This run uses the IHP SG13G2 PDK with a modified .lib file. The gates' delay, capacitance and power values were changed, so the results differ from those of the original IHP SG13G2. The other PDK files (.lef, .gds, wire RC) are unchanged.

--- config.mk ---
export PLATFORM = ihp-sg13g2
export DESIGN_NAME = branch_ctrl_flat
export DESIGN_NICKNAME = d
export VERILOG_FILES = /design/src/rtl/branch_ctrl_if.sv /design/src/rtl/branch_ctrl.sv /design/src/flat_wrapper.sv
export SDC_FILE = /design/constraint.sdc
export NUM_CORES = 1
export LEC_CHECK = 0
export BUFFER_PORTS_ARGS = -buffer_cell sg13g2_buf_4
export CAP_MARGIN = 40
export CORE_AREA = 22 22 274 215
export CTS_BUF_LIST = sg13g2_buf_2 sg13g2_buf_4 sg13g2_buf_8
export CTS_CLUSTER_SIZE = 8
export DETAILED_ROUTE_END_ITERATION = 7
export DIE_AREA = 0 0 296 237
export LIB_FILES = /design/modified/sg13g2_stdcell_typ_1p20V_25C.lib
export PLACE_DENSITY_LB_ADDON = 0.3
export SYNTH_ARGS = -nofsm -noshare
export SYNTH_HDL_FRONTEND = slang
export SYNTH_SLANG_ARGS = --single-unit
--- constraint.sdc ---
create_clock -name clk -period 4.5 [get_ports clk]
set_input_delay 0.45 -clock clk [delete_from_list [all_inputs] [get_ports clk]]
set_output_delay 0.45 -clock clk [all_outputs]
set_load 0.01 [all_outputs]
--- src/rtl/branch_ctrl_if.sv ---
// EX-resolution and fetch-redirect bundle for branch_ctrl.
// master = pipeline side (EX stage + fetch), slave = branch_ctrl.
interface branch_ctrl_if #(
   parameter int XLEN = 32
);
   logic            ex_valid;
   logic            ex_ready;
   logic            ex_branch;
   logic            ex_jump;
   logic            ex_taken;
   logic            ex_pred_taken;
   logic [XLEN-1:0] ex_pc;
   logic [XLEN-1:0] ex_target;
   logic            flush;
   logic            redirect_valid;
   logic            redirect_ready;
   logic [XLEN-1:0] redirect_pc;

   modport master (
      output ex_valid, ex_branch, ex_jump, ex_taken, ex_pred_taken, ex_pc, ex_target,
      output redirect_ready,
      input  ex_ready, flush, redirect_valid, redirect_pc
   );

   modport slave (
      input  ex_valid, ex_branch, ex_jump, ex_taken, ex_pred_taken, ex_pc, ex_target,
      input  redirect_ready,
      output ex_ready, flush, redirect_valid, redirect_pc
   );
endinterface

--- src/rtl/branch_ctrl.sv ---
// Branch resolution controller: 2-bit BHT, mispredict check, flush + redirect to fetch.
// Optional BRANCH_STATS_EN adds stat_branches / stat_mispredicts counters.
//
// state      | meaning
// -----------+------------------------------------------------------------
// S_IDLE     | ready for a resolution request from EX
// S_REDIRECT | mispredict seen; redirect_pc offered to fetch, EX stalled
module branch_ctrl #(
   parameter int BHT_IDX_W = 6,
   parameter int XLEN      = 32
) (
   input  logic            clk,
   input  logic            rst,
   input  logic [XLEN-1:0] if_pc,
   output logic            if_pred_taken,
   branch_ctrl_if.slave    bus
`ifdef BRANCH_STATS_EN
   ,
   output logic [31:0]     stat_branches,
   output logic [31:0]     stat_mispredicts
`endif
);

   localparam int BHT_ENTRIES = 1 << BHT_IDX_W;

   typedef enum logic {
      S_IDLE,
      S_REDIRECT
   } state_t;

   state_t                state_q, state_d;
   logic [1:0]            bht [BHT_ENTRIES];
   logic [BHT_IDX_W-1:0]  if_idx;
   logic [BHT_IDX_W-1:0]  ex_idx;
   logic [1:0]            ctr_cur, ctr_nxt;
   logic                  accept;
   logic                  is_ctrl;
   logic                  actual;
   logic                  mispredict;
   logic [XLEN-1:0]       correct_pc;
   logic                  flush_q;
   logic [XLEN-1:0]       redirect_pc_q;
   logic                  unused_ok;

   assign if_idx = if_pc[BHT_IDX_W+1:2];
   assign ex_idx = bus.ex_pc[BHT_IDX_W+1:2];

   // Read before any same-cycle write lands: lookup sees the pre-update counter.
   assign if_pred_taken = bht[if_idx][1];

   assign unused_ok = ^{if_pc[XLEN-1:BHT_IDX_W+2], if_pc[1:0]};

   assign is_ctrl    = bus.ex_branch | bus.ex_jump;
   assign actual     = bus.ex_jump | (bus.ex_branch & bus.ex_taken);
   assign correct_pc = actual ? bus.ex_target : bus.ex_pc + XLEN'(4);

   always_comb begin
      ctr_cur = bht[ex_idx];
      ctr_nxt = ctr_cur;
      if (bus.ex_taken) begin
         if (ctr_cur != 2'b11) ctr_nxt = ctr_cur + 2'd1;
      end else begin
         if (ctr_cur != 2'b00) ctr_nxt = ctr_cur - 2'd1;
      end
   end

   always_ff @(posedge clk or posedge rst) begin
      if (rst) state_q <= S_IDLE;
      else     state_q <= state_d;
   end

   always_comb begin
      state_d      = state_q;
      bus.ex_ready = 1'b0;
      accept       = 1'b0;
      mispredict   = 1'b0;
      case (state_q)
         S_IDLE: begin
            bus.ex_ready = 1'b1;
            accept       = bus.ex_valid;
            mispredict   = accept & is_ctrl & (actual != bus.ex_pred_taken);
            if (mispredict) state_d = S_REDIRECT;
         end
         S_REDIRECT: begin
            if (bus.redirect_ready) state_d = S_IDLE;
         end
         default: state_d = S_IDLE;
      endcase
   end

   always_ff @(posedge clk or posedge rst) begin
      if (rst) begin
         for (int i = 0; i < BHT_ENTRIES; i++) bht[i] <= 2'b01;
      end else if (accept && bus.ex_branch) begin
         bht[ex_idx] <= ctr_nxt;
      end
   end

   // redirect_pc only loads on a mispredict, so it stays stable through the REDIRECT stall.
   always_ff @(posedge clk or posedge rst) begin
      if (rst) begin
         flush_q       <= 1'b0;
         redirect_pc_q <= '0;
      end else begin
         flush_q <= mispredict;
         if (mispredict) redirect_pc_q <= correct_pc;
      end
   end

   assign bus.flush          = flush_q;
   assign bus.redirect_valid = (state_q == S_REDIRECT);
   assign bus.redirect_pc    = redirect_pc_q;

`ifdef BRANCH_STATS_EN
   always_ff @(posedge clk or posedge rst) begin
      if (rst) begin
         stat_branches    <= '0;
         stat_mispredicts <= '0;
      end else begin
         if (accept && is_ctrl) stat_branches    <= stat_branches + 32'd1;
         if (mispredict)        stat_mispredicts <= stat_mispredicts + 32'd1;
      end
   end
`endif

endmodule

--- src/flat_wrapper.sv ---
// flat-port wrapper written by rule: the top's interface ports become plain ports
module branch_ctrl_flat 
#(
   parameter int BHT_IDX_W = 6,
   parameter int XLEN      = 32
)
  (clk, rst, if_pc, if_pred_taken, bus_ex_valid, bus_ex_branch, bus_ex_jump, bus_ex_taken, bus_ex_pred_taken, bus_ex_pc, bus_ex_target, bus_redirect_ready, bus_ex_ready, bus_flush, bus_redirect_valid, bus_redirect_pc);
  branch_ctrl_if #(.XLEN(XLEN)) bus_i ();
  input  logic clk;
  input  logic rst;
  input  logic [XLEN-1:0] if_pc;
  output logic if_pred_taken;
  input wire logic [$bits(bus_i.ex_valid)-1:0] bus_ex_valid;
  input wire logic [$bits(bus_i.ex_branch)-1:0] bus_ex_branch;
  input wire logic [$bits(bus_i.ex_jump)-1:0] bus_ex_jump;
  input wire logic [$bits(bus_i.ex_taken)-1:0] bus_ex_taken;
  input wire logic [$bits(bus_i.ex_pred_taken)-1:0] bus_ex_pred_taken;
  input wire logic [$bits(bus_i.ex_pc)-1:0] bus_ex_pc;
  input wire logic [$bits(bus_i.ex_target)-1:0] bus_ex_target;
  input wire logic [$bits(bus_i.redirect_ready)-1:0] bus_redirect_ready;
  output wire logic [$bits(bus_i.ex_ready)-1:0] bus_ex_ready;
  output wire logic [$bits(bus_i.flush)-1:0] bus_flush;
  output wire logic [$bits(bus_i.redirect_valid)-1:0] bus_redirect_valid;
  output wire logic [$bits(bus_i.redirect_pc)-1:0] bus_redirect_pc;
  assign bus_i.ex_valid = bus_ex_valid;
  assign bus_i.ex_branch = bus_ex_branch;
  assign bus_i.ex_jump = bus_ex_jump;
  assign bus_i.ex_taken = bus_ex_taken;
  assign bus_i.ex_pred_taken = bus_ex_pred_taken;
  assign bus_i.ex_pc = bus_ex_pc;
  assign bus_i.ex_target = bus_ex_target;
  assign bus_i.redirect_ready = bus_redirect_ready;
  assign bus_ex_ready = bus_i.ex_ready;
  assign bus_flush = bus_i.flush;
  assign bus_redirect_valid = bus_i.redirect_valid;
  assign bus_redirect_pc = bus_i.redirect_pc;
  branch_ctrl #(.BHT_IDX_W(BHT_IDX_W), .XLEN(XLEN)) u_core (.clk(clk), .rst(rst), .if_pc(if_pc), .if_pred_taken(if_pred_taken), .bus(bus_i));
endmodule
--- ihp-sg13g2_excerpts/config.mk ---
# Some lines of ihp-sg13g2/config.mk
# The design's config.mk overrides what is set with ?=.
export DONT_USE_CELLS += \
sg13g2_lgcp_1 \
sg13g2_sighold \
sg13g2_slgcp_1 \
sg13g2_dfrbp_2
export MIN_ROUTING_LAYER    ?= Metal2
export MAX_ROUTING_LAYER    ?= Metal5
--- ihp-sg13g2_excerpts/tech.lef ---
# Some lines of ihp-sg13g2/lef/sg13g2_tech.lef
LAYER Metal1
  TYPE ROUTING ;
  DIRECTION HORIZONTAL ;
  PITCH 0.42 ;
  WIDTH 0.16 ;
END Metal1
LAYER Metal2
  TYPE ROUTING ;
  DIRECTION VERTICAL ;
  PITCH 0.48 ;
  WIDTH 0.20 ;
END Metal2
LAYER Metal3
  TYPE ROUTING ;
  DIRECTION HORIZONTAL ;
  PITCH 0.42 ;
  WIDTH 0.20 ;
END Metal3
LAYER Metal4
  TYPE ROUTING ;
  DIRECTION VERTICAL ;
  PITCH 0.48 ;
  WIDTH 0.20 ;
END Metal4
LAYER Metal5
  TYPE ROUTING ;
  DIRECTION HORIZONTAL ;
  PITCH 0.42 ;
  WIDTH 0.20 ;
END Metal5
# Some lines of ihp-sg13g2/lef/sg13g2_stdcell.lef
SITE CoreSite
  CLASS CORE ;
  SIZE 0.48 BY 3.78 ;
END CoreSite
--- ihp-sg13g2_excerpts/setRC.tcl ---
# Some lines of ihp-sg13g2/setRC.tcl
# kohm/um and pF/um, for estimates until the routed wires are extracted.
set_layer_rc -layer Metal2 -resistance 2.53519E-03 -capacitance 1.69121E-04
set_layer_rc -layer Metal3 -resistance 1.54329E-03 -capacitance 1.82832E-04
set_layer_rc -layer Metal4 -resistance 6.31424E-04 -capacitance 1.66454E-04
set_layer_rc -layer Metal5 -resistance 6.84051E-04 -capacitance 8.57431E-05
set_wire_rc -signal -resistance 2.07259E-03 -capacitance 1.73072E-04
set_wire_rc -clock -resistance 2.48603E-03 -capacitance 1.44812E-04
--- ihp-sg13g2_excerpts/modified/cells.lib ---
/* modified .lib: these are not the original PDK's values */
/* An excerpt, not the whole library; the values are the modified ones that the flow read. It holds,
   for a selection of cell families, the type with the most total area after synthesis of the first
   run. Some cells of the worst setup path after layout of the first run are included. Some of that
   path's arcs have their delay table, with only the index points near the path's slews and loads.
   Of an arc's conditions, only those that set its delay on the path are kept. Further tables are
   examples, with their first few index points only. Other cells, attributes and tables are omitted.
   */
/* /design/modified/sg13g2_stdcell_typ_1p20V_25C.lib (modified) */
library (sg13g2_stdcell_typ_1p20V_25C) {
  delay_model : table_lookup;
  capacitive_load_unit (1,pf);
  leakage_power_unit : "1pW";
  time_unit : "1ns";
  voltage_unit : "1V";
  input_threshold_pct_fall : 50;
  input_threshold_pct_rise : 50;
  nom_voltage : 1.2;
  output_threshold_pct_fall : 50;
  output_threshold_pct_rise : 50;
  slew_lower_threshold_pct_fall : 20;
  slew_lower_threshold_pct_rise : 20;
  slew_upper_threshold_pct_fall : 80;
  slew_upper_threshold_pct_rise : 80;
  power_lut_template (POWER_7x7ds1) {
    variable_1 : input_transition_time;
    variable_2 : total_output_net_capacitance;
  }
  lu_table_template (TIMING_DELAY_7x7ds1) {
    variable_1 : input_net_transition;
    variable_2 : total_output_net_capacitance;
  }
  power_lut_template (passive_POWER_7x1ds1) {
    variable_1 : input_transition_time;
  }
  cell (sg13g2_a221oi_1) {
    area : 14.5152;
    cell_leakage_power : 145.228;
    pin (Y) {
      direction : "output";
      function : "!((A1*A2)+(B1*B2)+C1)";
      timing () {
        related_pin : "B2";
        timing_sense : negative_unate;
        timing_type : combinational;
        when : "(A1 * !A2 * B1 * !C1)";
        cell_fall (TIMING_DELAY_7x7ds1) {
          index_1 ("0.0966, 0.174, 0.3294");
          index_2 ("0.001, 0.0234");
          values ( \
            "0.0928079, 0.211259", \
            "0.116493, 0.249082", \
            "0.150074, 0.31173" \
          );
        }
      }
      internal_power () {
        related_pin : "C1";
        rise_power (POWER_7x7ds1) {
          index_1 ("0.0186, 0.0966");
          index_2 ("0.001, 0.0234");
          values ( \
            "0.00629816, 0.00682622", \
            "0.00605601, 0.00642234" \
          );
        }
      }
    }
    pin (A1) {
      direction : "input";
      capacitance : 0.00353019;
      rise_capacitance : 0.00350009;
      fall_capacitance : 0.0035603;
    }
    pin (A2) {
      direction : "input";
      capacitance : 0.00357294;
      rise_capacitance : 0.0036304;
      fall_capacitance : 0.00351549;
    }
    pin (B1) {
      direction : "input";
      capacitance : 0.00348019;
      rise_capacitance : 0.00347029;
      fall_capacitance : 0.00349009;
    }
    pin (B2) {
      direction : "input";
      capacitance : 0.0035945;
      rise_capacitance : 0.00367145;
      fall_capacitance : 0.00351757;
    }
    pin (C1) {
      direction : "input";
      capacitance : 0.00339852;
      rise_capacitance : 0.00349071;
      fall_capacitance : 0.00330633;
    }
  }
  cell (sg13g2_and3_1) {
    area : 12.7008;
    cell_leakage_power : 284.524;
    pin (X) {
      direction : "output";
      function : "(A*B*C)";
      timing () {
        related_pin : "A";
        timing_sense : positive_unate;
        timing_type : combinational;
        cell_rise (TIMING_DELAY_7x7ds1) {
          index_1 ("0.0186, 0.0966, 0.174");
          index_2 ("0.001, 0.0234, 0.039");
          values ( \
            "0.0845064, 0.155578, 0.196903", \
            "0.114398, 0.185949, 0.227545", \
            "0.136158, 0.209152, 0.250768" \
          );
        }
      }
    }
    pin (A) {
      direction : "input";
      capacitance : 0.00253572;
      rise_capacitance : 0.0025286;
      fall_capacitance : 0.00254283;
    }
    pin (B) {
      direction : "input";
      capacitance : 0.00251441;
      rise_capacitance : 0.00255653;
      fall_capacitance : 0.00247229;
    }
    pin (C) {
      direction : "input";
      capacitance : 0.00252248;
      rise_capacitance : 0.00257661;
      fall_capacitance : 0.00246835;
    }
  }
  cell (sg13g2_buf_2) {
    area : 9.072;
    pin (X) {
      direction : "output";
      function : "A";
      timing () {
        related_pin : "A";
        timing_sense : positive_unate;
        timing_type : combinational;
        cell_rise (TIMING_DELAY_7x7ds1) {
          index_1 ("0.0966, 0.174, 0.3294");
          index_2 ("0.0468, 0.078");
          values ( \
            "0.164723, 0.20844", \
            "0.190429, 0.234213", \
            "0.229717, 0.272788" \
          );
        }
      }
    }
    pin (A) {
      direction : "input";
      capacitance : 0.00225256;
      rise_capacitance : 0.00229018;
      fall_capacitance : 0.00221495;
    }
  }
  cell (sg13g2_buf_8) {
    area : 23.5872;
    cell_leakage_power : 1163.72;
    pin (X) {
      direction : "output";
      function : "A";
    }
    pin (A) {
      direction : "input";
      capacitance : 0.00736657;
      rise_capacitance : 0.00748961;
      fall_capacitance : 0.00724354;
    }
  }
  cell (sg13g2_dfrbpq_1) {
    area : 48.9888;
    cell_leakage_power : 990.401;
    pin (Q) {
      direction : "output";
      function : "IQ";
      timing () {
        related_pin : "CLK";
        timing_sense : non_unate;
        timing_type : rising_edge;
        cell_rise (TIMING_DELAY_7x7ds1) {
          index_1 ("0.0186, 0.0966");
          index_2 ("0.001, 0.0234, 0.039");
          values ( \
            "0.131302, 0.186107, 0.222492", \
            "0.162862, 0.21815, 0.254633" \
          );
        }
      }
    }
    pin (CLK) {
      direction : "input";
      capacitance : 0.00240962;
      rise_capacitance : 0.00258333;
      fall_capacitance : 0.00220696;
      internal_power () {
        rise_power (passive_POWER_7x1ds1) {
          index_1 ("0.0186, 0.0966");
          values ( \
            "0.0119305, 0.0115133" \
          );
        }
      }
    }
    pin (D) {
      direction : "input";
      capacitance : 0.00123507;
      rise_capacitance : 0.00122629;
      fall_capacitance : 0.00124386;
    }
    pin (RESET_B) {
      direction : "input";
      capacitance : 0.00442539;
      rise_capacitance : 0.00443403;
      fall_capacitance : 0.00441819;
    }
    ff (IQ,IQN) {
      clear : "RESET_B'";
      clocked_on : "CLK";
      next_state : "D";
    }
  }
  cell (sg13g2_inv_1) {
    area : 5.4432;
    cell_leakage_power : 94.5048;
    pin (Y) {
      direction : "output";
      function : "!(A)";
    }
    pin (A) {
      direction : "input";
      capacitance : 0.00252336;
      rise_capacitance : 0.0025689;
      fall_capacitance : 0.00247782;
    }
  }
  cell (sg13g2_inv_4) {
    area : 10.8864;
    pin (Y) {
      direction : "output";
      function : "!(A)";
      timing () {
        related_pin : "A";
        timing_sense : negative_unate;
        timing_type : combinational;
        cell_fall (TIMING_DELAY_7x7ds1) {
          index_1 ("0.174, 0.3294");
          index_2 ("0.001, 0.0936, 0.156");
          values ( \
            "0.0503167, 0.19105, 0.247422", \
            "0.062817, 0.255093, 0.327696" \
          );
        }
      }
    }
    pin (A) {
      direction : "input";
      capacitance : 0.00987457;
      rise_capacitance : 0.0100516;
      fall_capacitance : 0.00969742;
    }
  }
  cell (sg13g2_mux4_1) {
    area : 38.1024;
    cell_leakage_power : 739.31;
    pin (X) {
      direction : "output";
      function : "(A0*(!S0*!S1))+(A1*(S0*!S1))+(A2*(!S0*S1))+(A3*(S0*S1))";
      timing () {
        related_pin : "A0";
        timing_sense : positive_unate;
        timing_type : combinational;
        cell_rise (TIMING_DELAY_7x7ds1) {
          index_1 ("0.0186, 0.0966");
          index_2 ("0.001, 0.0234");
          values ( \
            "0.133368, 0.21066", \
            "0.165333, 0.242755" \
          );
        }
      }
    }
    pin (A0) {
      direction : "input";
      capacitance : 0.00325541;
      rise_capacitance : 0.00330628;
      fall_capacitance : 0.00320454;
    }
    pin (A1) {
      direction : "input";
      capacitance : 0.0032289;
      rise_capacitance : 0.00327664;
      fall_capacitance : 0.00318116;
    }
    pin (A2) {
      direction : "input";
      capacitance : 0.00325383;
      rise_capacitance : 0.00330268;
      fall_capacitance : 0.00320498;
    }
    pin (A3) {
      direction : "input";
      capacitance : 0.00332609;
      rise_capacitance : 0.00337357;
      fall_capacitance : 0.0032786;
    }
    pin (S0) {
      direction : "input";
      capacitance : 0.00965107;
      rise_capacitance : 0.0115019;
      fall_capacitance : 0.00780027;
    }
    pin (S1) {
      direction : "input";
      capacitance : 0.00587112;
      rise_capacitance : 0.00593576;
      fall_capacitance : 0.00580648;
    }
  }
  cell (sg13g2_nand2_1) {
    area : 7.2576;
    cell_leakage_power : 107.244;
    pin (Y) {
      direction : "output";
      function : "!(A*B)";
    }
    pin (A) {
      direction : "input";
      capacitance : 0.00334768;
      rise_capacitance : 0.00339606;
      fall_capacitance : 0.0032993;
    }
    pin (B) {
      direction : "input";
      capacitance : 0.00345462;
      rise_capacitance : 0.00359139;
      fall_capacitance : 0.00331783;
    }
  }
  cell (sg13g2_nand3_1) {
    area : 9.072;
    pin (Y) {
      direction : "output";
      function : "!(A*B*C)";
      timing () {
        related_pin : "A";
        timing_sense : negative_unate;
        timing_type : combinational;
        cell_rise (TIMING_DELAY_7x7ds1) {
          index_1 ("0.0966, 0.174, 0.3294");
          index_2 ("0.001, 0.0234");
          values ( \
            "0.042393, 0.113836", \
            "0.0524965, 0.14321", \
            "0.0657628, 0.188979" \
          );
        }
      }
    }
    pin (A) {
      direction : "input";
      capacitance : 0.00334053;
      rise_capacitance : 0.00338226;
      fall_capacitance : 0.00329881;
    }
    pin (B) {
      direction : "input";
      capacitance : 0.00349101;
      rise_capacitance : 0.0036133;
      fall_capacitance : 0.00336872;
    }
    pin (C) {
      direction : "input";
      capacitance : 0.00345584;
      rise_capacitance : 0.00359629;
      fall_capacitance : 0.00331538;
    }
  }
  cell (sg13g2_nor2_1) {
    area : 7.2576;
    cell_leakage_power : 136.824;
    pin (Y) {
      direction : "output";
      function : "!(A+B)";
      internal_power () {
        related_pin : "B";
        rise_power (POWER_7x7ds1) {
          index_1 ("0.0186, 0.0966");
          index_2 ("0.001, 0.0234, 0.039");
          values ( \
            "0.00384318, 0.00456201, 0.00456633", \
            "0.00369966, 0.00412622, 0.00418733" \
          );
        }
      }
    }
    pin (A) {
      direction : "input";
      capacitance : 0.00340556;
      rise_capacitance : 0.00337364;
      fall_capacitance : 0.00343748;
    }
    pin (B) {
      direction : "input";
      capacitance : 0.00326935;
      rise_capacitance : 0.0033519;
      fall_capacitance : 0.00318678;
    }
  }
  cell (sg13g2_nor3_2) {
    area : 16.3296;
    pin (Y) {
      direction : "output";
      function : "!(A+B+C)";
      timing () {
        related_pin : "B";
        timing_sense : negative_unate;
        timing_type : combinational;
        cell_rise (TIMING_DELAY_7x7ds1) {
          index_1 ("0.174, 0.3294");
          index_2 ("0.001, 0.0468");
          values ( \
            "0.0768157, 0.240259", \
            "0.0901446, 0.27726" \
          );
        }
      }
    }
    pin (A) {
      direction : "input";
      capacitance : 0.00645085;
      rise_capacitance : 0.00637718;
      fall_capacitance : 0.00652453;
    }
    pin (B) {
      direction : "input";
      capacitance : 0.00644202;
      rise_capacitance : 0.00644017;
      fall_capacitance : 0.00644385;
    }
    pin (C) {
      direction : "input";
      capacitance : 0.00624047;
      rise_capacitance : 0.00643233;
      fall_capacitance : 0.0060486;
    }
  }
  cell (sg13g2_o21ai_1) {
    area : 9.072;
    cell_leakage_power : 192.493;
    pin (Y) {
      direction : "output";
      function : "!((A1+A2)*B1)";
      timing () {
        related_pin : "A1";
        timing_sense : negative_unate;
        timing_type : combinational;
        cell_rise (TIMING_DELAY_7x7ds1) {
          index_1 ("0.0186, 0.0966");
          index_2 ("0.001, 0.0234");
          values ( \
            "0.0634994, 0.212446", \
            "0.0905809, 0.24323" \
          );
        }
      }
    }
    pin (A1) {
      direction : "input";
      capacitance : 0.00350641;
      rise_capacitance : 0.00360275;
      fall_capacitance : 0.00341008;
    }
    pin (A2) {
      direction : "input";
      capacitance : 0.00347422;
      rise_capacitance : 0.00366864;
      fall_capacitance : 0.00327981;
    }
    pin (B1) {
      direction : "input";
      capacitance : 0.00333802;
      rise_capacitance : 0.0034316;
      fall_capacitance : 0.00324443;
    }
  }
  cell (sg13g2_or3_1) {
    area : 12.7008;
    cell_leakage_power : 202.392;
    pin (X) {
      direction : "output";
      function : "(A+B+C)";
      timing () {
        related_pin : "A";
        timing_sense : positive_unate;
        timing_type : combinational;
        cell_rise (TIMING_DELAY_7x7ds1) {
          index_1 ("0.0186, 0.0966");
          index_2 ("0.001, 0.0234, 0.039");
          values ( \
            "0.0697209, 0.142773, 0.18998", \
            "0.113877, 0.187355, 0.234519" \
          );
        }
      }
    }
    pin (A) {
      direction : "input";
      capacitance : 0.00238669;
      rise_capacitance : 0.00239643;
      fall_capacitance : 0.00237697;
    }
    pin (B) {
      direction : "input";
      capacitance : 0.00232542;
      rise_capacitance : 0.00235923;
      fall_capacitance : 0.00229161;
    }
    pin (C) {
      direction : "input";
      capacitance : 0.00221083;
      rise_capacitance : 0.00229944;
      fall_capacitance : 0.00212224;
    }
  }
  cell (sg13g2_xnor2_1) {
    area : 14.5152;
    cell_leakage_power : 334.999;
    pin (Y) {
      direction : "output";
      function : "!(A^B)";
      timing () {
        related_pin : "A";
        timing_sense : non_unate;
        timing_type : combinational;
        cell_rise (TIMING_DELAY_7x7ds1) {
          index_1 ("0.0186, 0.0966");
          index_2 ("0.001, 0.0234");
          values ( \
            "0.0489565, 0.167773", \
            "0.073744, 0.196725" \
          );
        }
      }
    }
    pin (A) {
      direction : "input";
      capacitance : 0.00713967;
      rise_capacitance : 0.00718182;
      fall_capacitance : 0.00709752;
    }
    pin (B) {
      direction : "input";
      capacitance : 0.00646215;
      rise_capacitance : 0.0064892;
      fall_capacitance : 0.0064351;
    }
  }
}
The following results are with the modified .lib, not the original.
### Word-level counts from Yosys, hierarchy flattened

Cells that the tools add are included.

* register bits after elaboration: 162
* input bits: 104
* output and inout bits: 36
* word-level logic and storage cells: 105

* add/subtract/negate cells: 3
* order comparisons: 3
* eq/ne operators: 2
* muxes and demuxes: 19
* bitwise gates (word level): 8
* reduce and logical (&&, ||, !) cells: 3

Operators with widths (number)
* 128-bit bitwise mux: 1
* 32-bit by 3-bit adder with 32-bit output, second input constant: 1
* 32-bit 2-to-1 mux: 1
* 2-bit binary-select mux with 6-bit select: 2
* 2-bit 2-to-1 mux: 8
* 7-bit greater-or-equal comparator, second input constant: 2
* 6-bit inverter with 7-bit output: 2
* 2-bit demux with 6-bit select: 1
* 7-bit by 1-bit < comparator with 1-bit output, second input constant: 1
* 1-bit 2-to-1 mux: 5
* 1-bit AND: 3
* 2-bit by 1-bit adder with 2-bit output, second input constant: 1
* 1-bit logical AND: 2
* 2-bit inequality test, second input constant: 1
* 1-bit bitwise OR: 2
* 1-bit one-hot mux with 2 select lines: 1
* 2-bit nonzero test: 1
* 2-bit by 1-bit subtractor with 2-bit output, second input constant: 1
* 1-bit inequality test: 1
* 1-bit inverter: 1

### Depth between registers and ports, before layout

Gate-level depths: netlist of the first run.

* word-level depth: 8
* mapped depth: 13
* depth with buffers taken out: 8

### Least setup slack after synthesis of the first run

OpenSTA, ideal clock, no wires.

* kind: input -> output
* start point: input port if_pc[2]
* end point: output port if_pred_taken
* data arrival time: 1.647 ns
* data required time: 4.050 ns
* setup slack: 2.403 ns
* stages on the path: 5
* buffers on the path: 2
* path through: buf_1 > buf_1 > mux4_1 > mux4_1 > mux4_1

* longest elaborated chain between the ends: 4

Ends and longest elaborated chain
* start, declared: RTL line flat_wrapper.sv:11 `input logic [XLEN-1:0] if_pc;`
* 6-bit inverter with 7-bit output (not written as such): RTL line branch_ctrl.sv:49 `assign if_pred_taken = bht[if_idx][1];`
* 2-bit binary-select mux with 6-bit select: RTL line branch_ctrl.sv:49
* 2-bit 2-to-1 mux (not written as such) (2 in a row): RTL line branch_ctrl.sv:49
* end, declared: RTL line flat_wrapper.sv:12 `output logic if_pred_taken;`

No other way between the ends. The select of a mux whose other input is x is not followed.

### Final worst setup path of the first run

* start point: input port bus_ex_pc[4]
* end point: register u_core.bht[117] (netlist bit)

* longest elaborated chain between the ends: 8
* elaborated cells between the ends (all ways): 17
* those cells by class: 2 x add/sub; 2 x order compare; 1 x eq/ne; 9 x mux; 1 x bitwise; 2 x reduce/logical

Ends and longest elaborated chain
* start, declared: RTL line flat_wrapper.sv:18 `input wire logic [$bits(bus_i.ex_pc)-1:0] bus_ex_pc;`
* 6-bit inverter with 7-bit output (not written as such) (*): RTL line branch_ctrl.sv:58, branch_ctrl.sv:95
* 2-bit binary-select mux with 6-bit select: RTL line branch_ctrl.sv:58 `ctr_cur = bht[ex_idx];`
* 2-bit 2-to-1 mux (not written as such) (2 in a row): RTL line branch_ctrl.sv:58
* 2-bit by 1-bit subtractor with 2-bit output, or another cell as far along: RTL line branch_ctrl.sv:63 `if (ctr_cur != 2'b00) ctr_nxt = ctr_cur - 2'd1;`
* 2-bit 2-to-1 mux, on equally long branches: RTL line branch_ctrl.sv:63, branch_ctrl.sv:61
* 2-bit 2-to-1 mux: RTL line branch_ctrl.sv:60 `if (bus.ex_taken) begin`
* 128-bit bitwise mux (*): RTL line branch_ctrl.sv:95 `bht[ex_idx] <= ctr_nxt;`
* end signal, assigned by index: RTL line branch_ctrl.sv:95
* end, declared: RTL line branch_ctrl.sv:32 `logic [1:0] bht [BHT_ENTRIES];`

Mark *: on every way between the ends. The rest lies on a longest branch, timed or not. The select of a mux whose other input is x is not followed.
A chain may end at the register's enable or synchronous reset.

### Cells and area after synthesis of the first run, for the excerpt's cell types

Instances and area
* dfrbpq_1: number 162, area 7936.2 µm²
* nor2_1: number 227, area 1647.5 µm²
* a221oi_1: number 111, area 1611.2 µm²
* mux4_1: number 37, area 1409.8 µm²
* nand2_1: number 174, area 1262.8 µm²
* buf_8: number 28, area 660.4 µm²
* o21ai_1: number 46, area 417.3 µm²
* buf_2: number 41, area 372.0 µm²
* inv_1: number 56, area 304.8 µm²
* xnor2_1: number 17, area 246.8 µm²
* nand3_1: number 23, area 208.7 µm²
* and3_1: number 12, area 152.4 µm²
* or3_1: number 4, area 50.8 µm²
* nor3_2: number 2, area 32.7 µm²
* inv_4: number 1, area 10.9 µm²
* other types (22): number 483, area 4913.2 µm²
* total: number 1424, area 21237.4 µm²

### Slew, load and delay along the final worst setup path of the first run

Loads are pin plus wire capacitance. Wire resistance can move a delay away from a plain table lookup.

* kind: input -> register
* arrival at the input port: 0.4500 ns

Arcs
* buf_4: arc A -> X, edge in and out rise -> rise, input wire delay 0.0001 ns, input slew 0.0002 ns, fanout 7, load capacitance 0.0662 pF, cell delay 0.1130 ns
* buf_1: arc A -> X, edge in and out rise -> rise, input wire delay 0.0022 ns, input slew 0.0802 ns, fanout 8, load capacitance 0.0494 pF, cell delay 0.2138 ns
* buf_1: arc A -> X, edge in and out rise -> rise, input wire delay 0.0019 ns, input slew 0.2059 ns, fanout 6, load capacitance 0.0504 pF, cell delay 0.2523 ns
* inv_4: arc A -> Y, edge in and out rise -> fall, input wire delay 0.0002 ns, input slew 0.2102 ns, fanout 7, load capacitance 0.0574 pF, cell delay 0.1450 ns
* nand3_1: arc A -> Y, edge in and out fall -> rise, input wire delay 0.0015 ns, input slew 0.1150 ns, fanout 1, load capacitance 0.0092 pF, cell delay 0.0725 ns
* a22oi_1: arc B1 -> Y, edge in and out rise -> fall, input wire delay 0.0001 ns, input slew 0.0564 ns, fanout 1, load capacitance 0.0058 pF, cell delay 0.0846 ns
* o21ai_1: arc A1 -> Y, edge in and out fall -> rise, input wire delay 0.0001 ns, input slew 0.0836 ns, fanout 1, load capacitance 0.0186 pF, cell delay 0.2054 ns
* nand4_1: arc A -> Y, edge in and out rise -> fall, input wire delay 0.0005 ns, input slew 0.2015 ns, fanout 7, load capacitance 0.0358 pF, cell delay 0.3541 ns
* buf_1: arc A -> X, edge in and out fall -> fall, input wire delay 0.0002 ns, input slew 0.3586 ns, fanout 8, load capacitance 0.0591 pF, cell delay 0.2779 ns
* nor3_2: arc B -> Y, edge in and out fall -> rise, input wire delay 0.0011 ns, input slew 0.1884 ns, fanout 7, load capacitance 0.0414 pF, cell delay 0.2237 ns
* buf_1: arc A -> X, edge in and out rise -> rise, input wire delay 0.0003 ns, input slew 0.2446 ns, fanout 8, load capacitance 0.0549 pF, cell delay 0.2723 ns
* buf_2: arc A -> X, edge in and out rise -> rise, input wire delay 0.0015 ns, input slew 0.2285 ns, fanout 6, load capacitance 0.0476 pF, cell delay 0.2050 ns
* buf_1: arc A -> X, edge in and out rise -> rise, input wire delay 0.0008 ns, input slew 0.1054 ns, fanout 8, load capacitance 0.0512 pF, cell delay 0.2284 ns
* a221oi_1: arc B2 -> Y, edge in and out rise -> fall, input wire delay 0.0013 ns, input slew 0.2130 ns, fanout 1, load capacitance 0.0043 pF, cell delay 0.1453 ns

* data arrival time: 3.2553 ns
* data required time: 4.6815 ns
* setup slack: 1.4262 ns

The following results are with the modified .lib, not the original.
==> impl_metrics.ini, run 1 <==
[clocking]
root_buffer = buf_8
cts_buffer_depth = 3
numCtsBuffers = 49
htree_levels = 5
ctsHoldBuffers = 0
cts_tree = built
insertion_delay_ns = 0.30
path_clk_slew_ns = 0.03
cts_setup_buffers = 0
ctsResizeCount = 0
cts_sinks = 162

[worst_setup_path]
path_class = input pin to flop
r2r_slack_ns = 2.00
critPathLaunchType = input pin
crit_fanout = 8
required_ns = 4.68
critPathArrivalTime_ns = 3.26
end_kind = flop

[floorplan]
num_io_pins = 140
taps = 0
core-area_mm2 = 0.04754
rows = 50
die_area_mm2 = 0.07015
die_h_um = 237
dieWidth_um = 296
start_util_pct = 44.68

[synth]
syn_avg_cell_area_um2 = 14.91
synth-seq-cells = 162
syn_area_mm2 = 0.02124
yosys_warnings = 1
synth_cell_types = 37
synth_fp_nets = 1528
postSynthCellCount = 1424
synthFlopType = dfrbpq_1
ys_seq_area_share_pct = 37.37

[cells_and_area]
syn_to_final_growth_pct = 10.90
antenna_cells = 0
design_area_mm2 = 0.02355
final_common_cell = nor2_1
final_nets = 1738
drive_gt1_share_pct = 10.65
final_cell_mix = nor2_1, buf_1, nand2_1, nor3_1, dfrbpq_1

[routing]
routed_wl_mm = 55.77
drt-vias-per-instance = 7.127
detail-route-antenna-nets = 0
wl_metal2_mm = 26.64
drc_errors = 0
post_drt_wl_per_cell_um = 34.13
drtIter0Drc = 920
wl_metal3_mm = 26.33
vias = 11650
route.metal4.wl_mm = 2.524
dr.pass1.iters = 5

[run_status]
violations = fanout limit
outcome = finished, violations left

[timing]
fin_skew_ns = 0.01101
tightest_slew_ns = 0.9971
slew_headroom_pct = 60.24
fin_crit_sh_pct = 68.31
min_period_ns = 3.074
drv_slew = 0
finalSetupViolCount = 0
tns_ns = 0
fin_ws_ns = 1.426
finalHoldViolCount = 0
whs_ns = 0.2374
rsz0062_at_grt = no
clock.fmax_mhz = 325.3
drv_fanout = 1

[global_routing]
grt-ovfl-total = 0
grt_pass1_wl_mm = 82.06
antenna_found_initial = 0
track_usage_pct = 10.13
grt_max_degree = 17
grt_pass1_vias = 11520

[placement]
placed_cell_area_mm2 = 0.02239
gp_congestion = 0.4801
dpl.hpwl_mm = 42.27
io_buffer_count = 113
dp_slack_ns = 1.290

[hold_path]
hold_path_class = flop to flop

[pwr]
powerDensity_mw_per_mm2 = 199.6
p_leak_nw = 3008
totalPowerFinal_mw = 4.702
irDropWorstVdd_uv = 3552

[run]
cap_violations = 0
==> cell usage after synthesis, types with 6 or more instances <==
library cell | number | share of area (%)
a21o_1 | 7 | 0.42
xnor2_1 | 17 | 1.2
buf_1 | 56 | 1.9
buf_2 | 41 | 1.8
a221oi_1 | 111 | 7.6
mux4_1 | 37 | 6.6
nor4_1 | 25 | 1.3
nand4_1 | 8 | 0.41
xor2_1 | 10 | 0.68
nor2b_1 | 10 | 0.43
nand2b_1 | 18 | 0.77
nor3_1 | 167 | 7.1
nand2_1 | 174 | 5.9
a21oi_1 | 100 | 4.3
o21ai_1 | 46 | 2.0
inv_1 | 56 | 1.4
nand3_1 | 23 | 0.98
and2_1 | 12 | 0.51
and3_1 | 12 | 0.72
nand3b_1 | 6 | 0.36
buf_4 | 25 | 1.7
buf_8 | 28 | 3.1
dfrbpq_1 | 162 | 37
nor2_1 | 227 | 7.8
mux2_1 | 18 | 1.5
==> logic make-up after synthesis <==
kind of cell	share of synthesized area, %
AOI/OAI and AO/OA	14.50
xor gates and xnor gates	1.845
buffers and inverters	10.65
DFF	37.37
muxes	8.176
and+or+nand+nor	27.47
==> metal layers <==
layer   part of all wire (%)  track usage (%)
Metal5                  0.49          0.05805
Metal4                   4.5           0.2636
Metal3                    47            17.62
Metal2                    48            23.22
==> worst max-delay path, stage by stage <==
cell	delay, ns
buf_4	0.11
buf_1	0.21
buf_1	0.25
inv_4	0.15
nand3_1	0.07
a22oi_1	0.08
o21ai_1	0.21
nand4_1	0.35
buf_1	0.28
nor3_2	0.22
buf_1	0.27
buf_2	0.21
buf_1	0.23
a221oi_1	0.15
==> path summary, 6_finish.rpt <==
check,start,end,cells after the start
max,bus_ex_pc[4],u_core.bht[117],14
min,u_core.bus.redirect_pc[12],u_core.bus.redirect_pc[12],2
max reg2reg,u_core.bht[106],u_core.bht[117],11
min reg2reg,u_core.bus.redirect_pc[12],u_core.bus.redirect_pc[12],2
max in group asynchronous,rst,u_core.bht[50],7
min in group asynchronous,rst,u_core.bus.redirect_pc[8],2
==> registers in the layout (all words and copies together) (netlist names) <==
register and cells:
u_core.bus.redirect_valid 1, u_core.bht 128, u_core.bus.flush 1, u_core.bus.redirect_pc 32
==> area by class of cell <==
| cell class | count | area [um^2] |
|---|---|---|
| timing repair buffer | 312 | 3086 |
| multi-input combinational | 1051 | 11040 |
| clock buffer | 49 | 1156 |
| fill | 2864 | 23980 |
| sequential | 162 | 7936 |
| clock inverter | 2 | 10.89 |
| inverter | 58 | 323.0 |
==> stage by stage <==
step                      std cells  utilization (%)
after floorplan                1424                -
after global placement         1583            47.09
after detailed placement       1583            47.09
after CTS                      1634            49.55
after global routing           1634            49.55
final                          1634            49.55
==> power by group <==
part | internal (mW) | switching, mW | total [mW]
sequential | 2.36 | 0.0898 | 2.45
clock | 0.996 | 0.426 | 1.42
combinational | 0.428 | 0.401 | 0.829
total | 3.78 | 0.917 | 4.70
(Power assumes the default switching activity.)
==> inputs of run 2 (changes only) <==
- clock period: 4.5 -> 3 ns (I/O delays scaled with it)
The following results are with the modified .lib, not the original.
==> run 2 against run 1 <==
  * The run still ends with fanout limit unresolved
  * Worst hold slack worse by 0.068 ns
  * Via count is 0.33% lower
  * Register-to-register slack worse by 0.94 ns
  * Global-route usage up 0.14 points
  * Sequential cell count stayed put
  * Clock-buffer cell count stayed put
  * Sequential share of layout area is 0.17 points lower
  * Final cell count increased by 0.86%
  * Sequential power increased by 50%
  * Non-clock buffer count increased by 14
  * Critical endpoint is now u_core.bht[108]
  * Largest power group unchanged
==> impl_metrics.ini, run 2 (synthesis gave the netlist of run 1 again) <==
[run_status]
outcome = finished, violations left
violations = fanout limit

[cells_and_area]
multi_input_area_mm2 = 0.01104
final_cell_mix = nor2_1, buf_1, nand2_1, nor3_1, dfrbpq_1
drive_gt1_share_pct = 11.04
final_common_cell = nor2_1
fillers = 2789
syn_to_final_growth_pct = 11.45
antenna_cells = 0
largest_reg_flops = 128
design_area_mm2 = 0.02367
top_register = u_core.bht
utilization_pct = 49.79
ff_latch_area_mm2 = 0.007936
final_nets = 1752

[clocking]
cts_setup_buffers = 0
htree_levels = 5
path_clk_slew_ns = 0.03
insertion_delay_ns = 0.30
numCtsBuffers = 49
root_buffer = buf_8
cts_buffer_depth = 3
cts_sinks = 162
cts_tree = built
ctsHoldBuffers = 0
ctsResizeCount = 0

[pwr]
p_switching_mw = 1.384
pwr-share-comb_pct = 17.7
swShare_pct = 19.58
irDropWorstVdd_uv = 6683
internal_power_mw = 5.682
p_clk_share_pct = 30.2
powerDensity_mw_per_mm2 = 298.7
power_frac_seq_pct = 52.0
p_leak_nw = 3021

[worst_setup_path]
critPathArrivalTime_ns = 2.52
required_ns = 3.18
r2r_cells = 8
r2r_slack_ns = 1.06
critPathLaunchType = input pin
end_kind = flop
crit_fanout = 8
r2r_start = u_core.bht[25]
r2r-end = u_core.bht[109]
path_class = input pin to flop

[timing]
tightest_slew_ns = 0.7332
clock.fmax_mhz = 427.1
fin_crit_sh_pct = 78.04
finalSetupViolCount = 0
whs_ns = 0.1689
tns_ns = 0
finalHoldViolCount = 0
drv_slew = 0
slew_headroom_pct = 70.76
fin_skew_ns = 0.008905
rsz0062_at_grt = no
min_period_ns = 2.341
drv_fanout = 1
fin_ws_ns = 0.6589

[run]
cap_violations = 0

[placement]
io_buffer_count = 113
gp_congestion = 0.4965
dp_slack_ns = 0.4122
dpl.hpwl_mm = 43.07
placed_cell_area_mm2 = 0.02250

[floorplan]
core-area_mm2 = 0.04754
taps = 0
dieWidth_um = 296
start_util_pct = 44.68
die_h_um = 237
die_area_mm2 = 0.07015
rows = 50
num_io_pins = 140

[global_routing]
grt_max_degree = 17
track_usage_pct = 10.27
antenna_found_initial = 0
grt_pass1_vias = 11610
grt-ovfl-total = 0
grt_pass1_wl_mm = 83.25

[routing]
wl_metal2_mm = 26.44
route.metal4.wl_mm = 2.877
drc_errors = 0
drt-vias-per-instance = 7.044
vias = 11610
post_drt_wl_per_cell_um = 34.03
detail-route-antenna-nets = 0
wl_metal3_mm = 26.60
drtIter0Drc = 964
top_layer = Metal5
dr.pass1.iters = 5
routed_wl_mm = 56.08

[hold_path]
hold_path_end = u_core.bus.redirect_valid
min_from = bus_redirect_ready
hold_path_class = input pin to flop
holdPathStages = 2
==> run 2: cell types whose count changed in the layout (fill, tap and decap cells not counted) <==
cell	before	now
buf_1	198	205
buf_2	1	8
inv_1	58	57
inv_2	1	2
==> run 2: critical path, stage by stage <==
cell and delay, ns:
buf_4 0.11, buf_1 0.17, buf_1 0.28, mux2_1 0.22, a221oi_1 0.18, o21ai_1 0.11, a22oi_1 0.15, and2_1 0.18
buf_1 0.26, buf_1 0.25, a221oi_1 0.17, nor3_1 0.13
==> run 2: cell type report <==
class                           instances  area share [%]
Inverter                               58           1.372
Multi-Input combinational cell       1051           46.65
Sequential cell                       162           33.53
Clock buffer                           49           4.883
Timing Repair Buffer                  326           13.52
Clock inverter                          2         0.04599
==> run 2: worst max-delay path by stage <==
stage                       from         endpoint  slack (ns)  depth (start not counted)
finish              bus_ex_pc[2]  u_core.bht[108]        0.66                         12
global route        bus_ex_pc[4]   u_core.bht[27]        0.59                         11
CTS                 bus_ex_pc[2]  u_core.bht[108]        0.70                         12
detailed placement  bus_ex_pc[2]  u_core.bht[108]        0.41                         12
global placement    bus_ex_pc[2]  u_core.bht[108]        0.43                         12
floorplan                    rst    u_core.bht[0]        1.03                          1
==> run 2: layer usage <==
layer,vias up,GRT usage [%]
Metal5,-,0.04354
Metal4,21,0.3954
Metal3,443,17.74
Metal2,5472,23.58
Metal1,5672,-
==> run 2: power groups by stage <==
stage | logic (mW) | registers (mW) | clock network (mW)
final | 1.25 | 3.68 | 2.14
after detailed placement | 1.24 | 3.70 | 0
after global placement | 1.23 | 3.69 | 0
after global routing | 1.33 | 3.70 | 2.25
after CTS | 1.24 | 3.68 | 2.14
after floorplan | 0.854 | 3.68 | 0
==> run 2: stage by stage <==
step,power (mW),instances
after floorplan,4.536,1424
after global placement,4.920,1597
after detailed placement,4.937,1597
after CTS,7.057,1648
after global routing,7.289,1648
final,7.069,1648
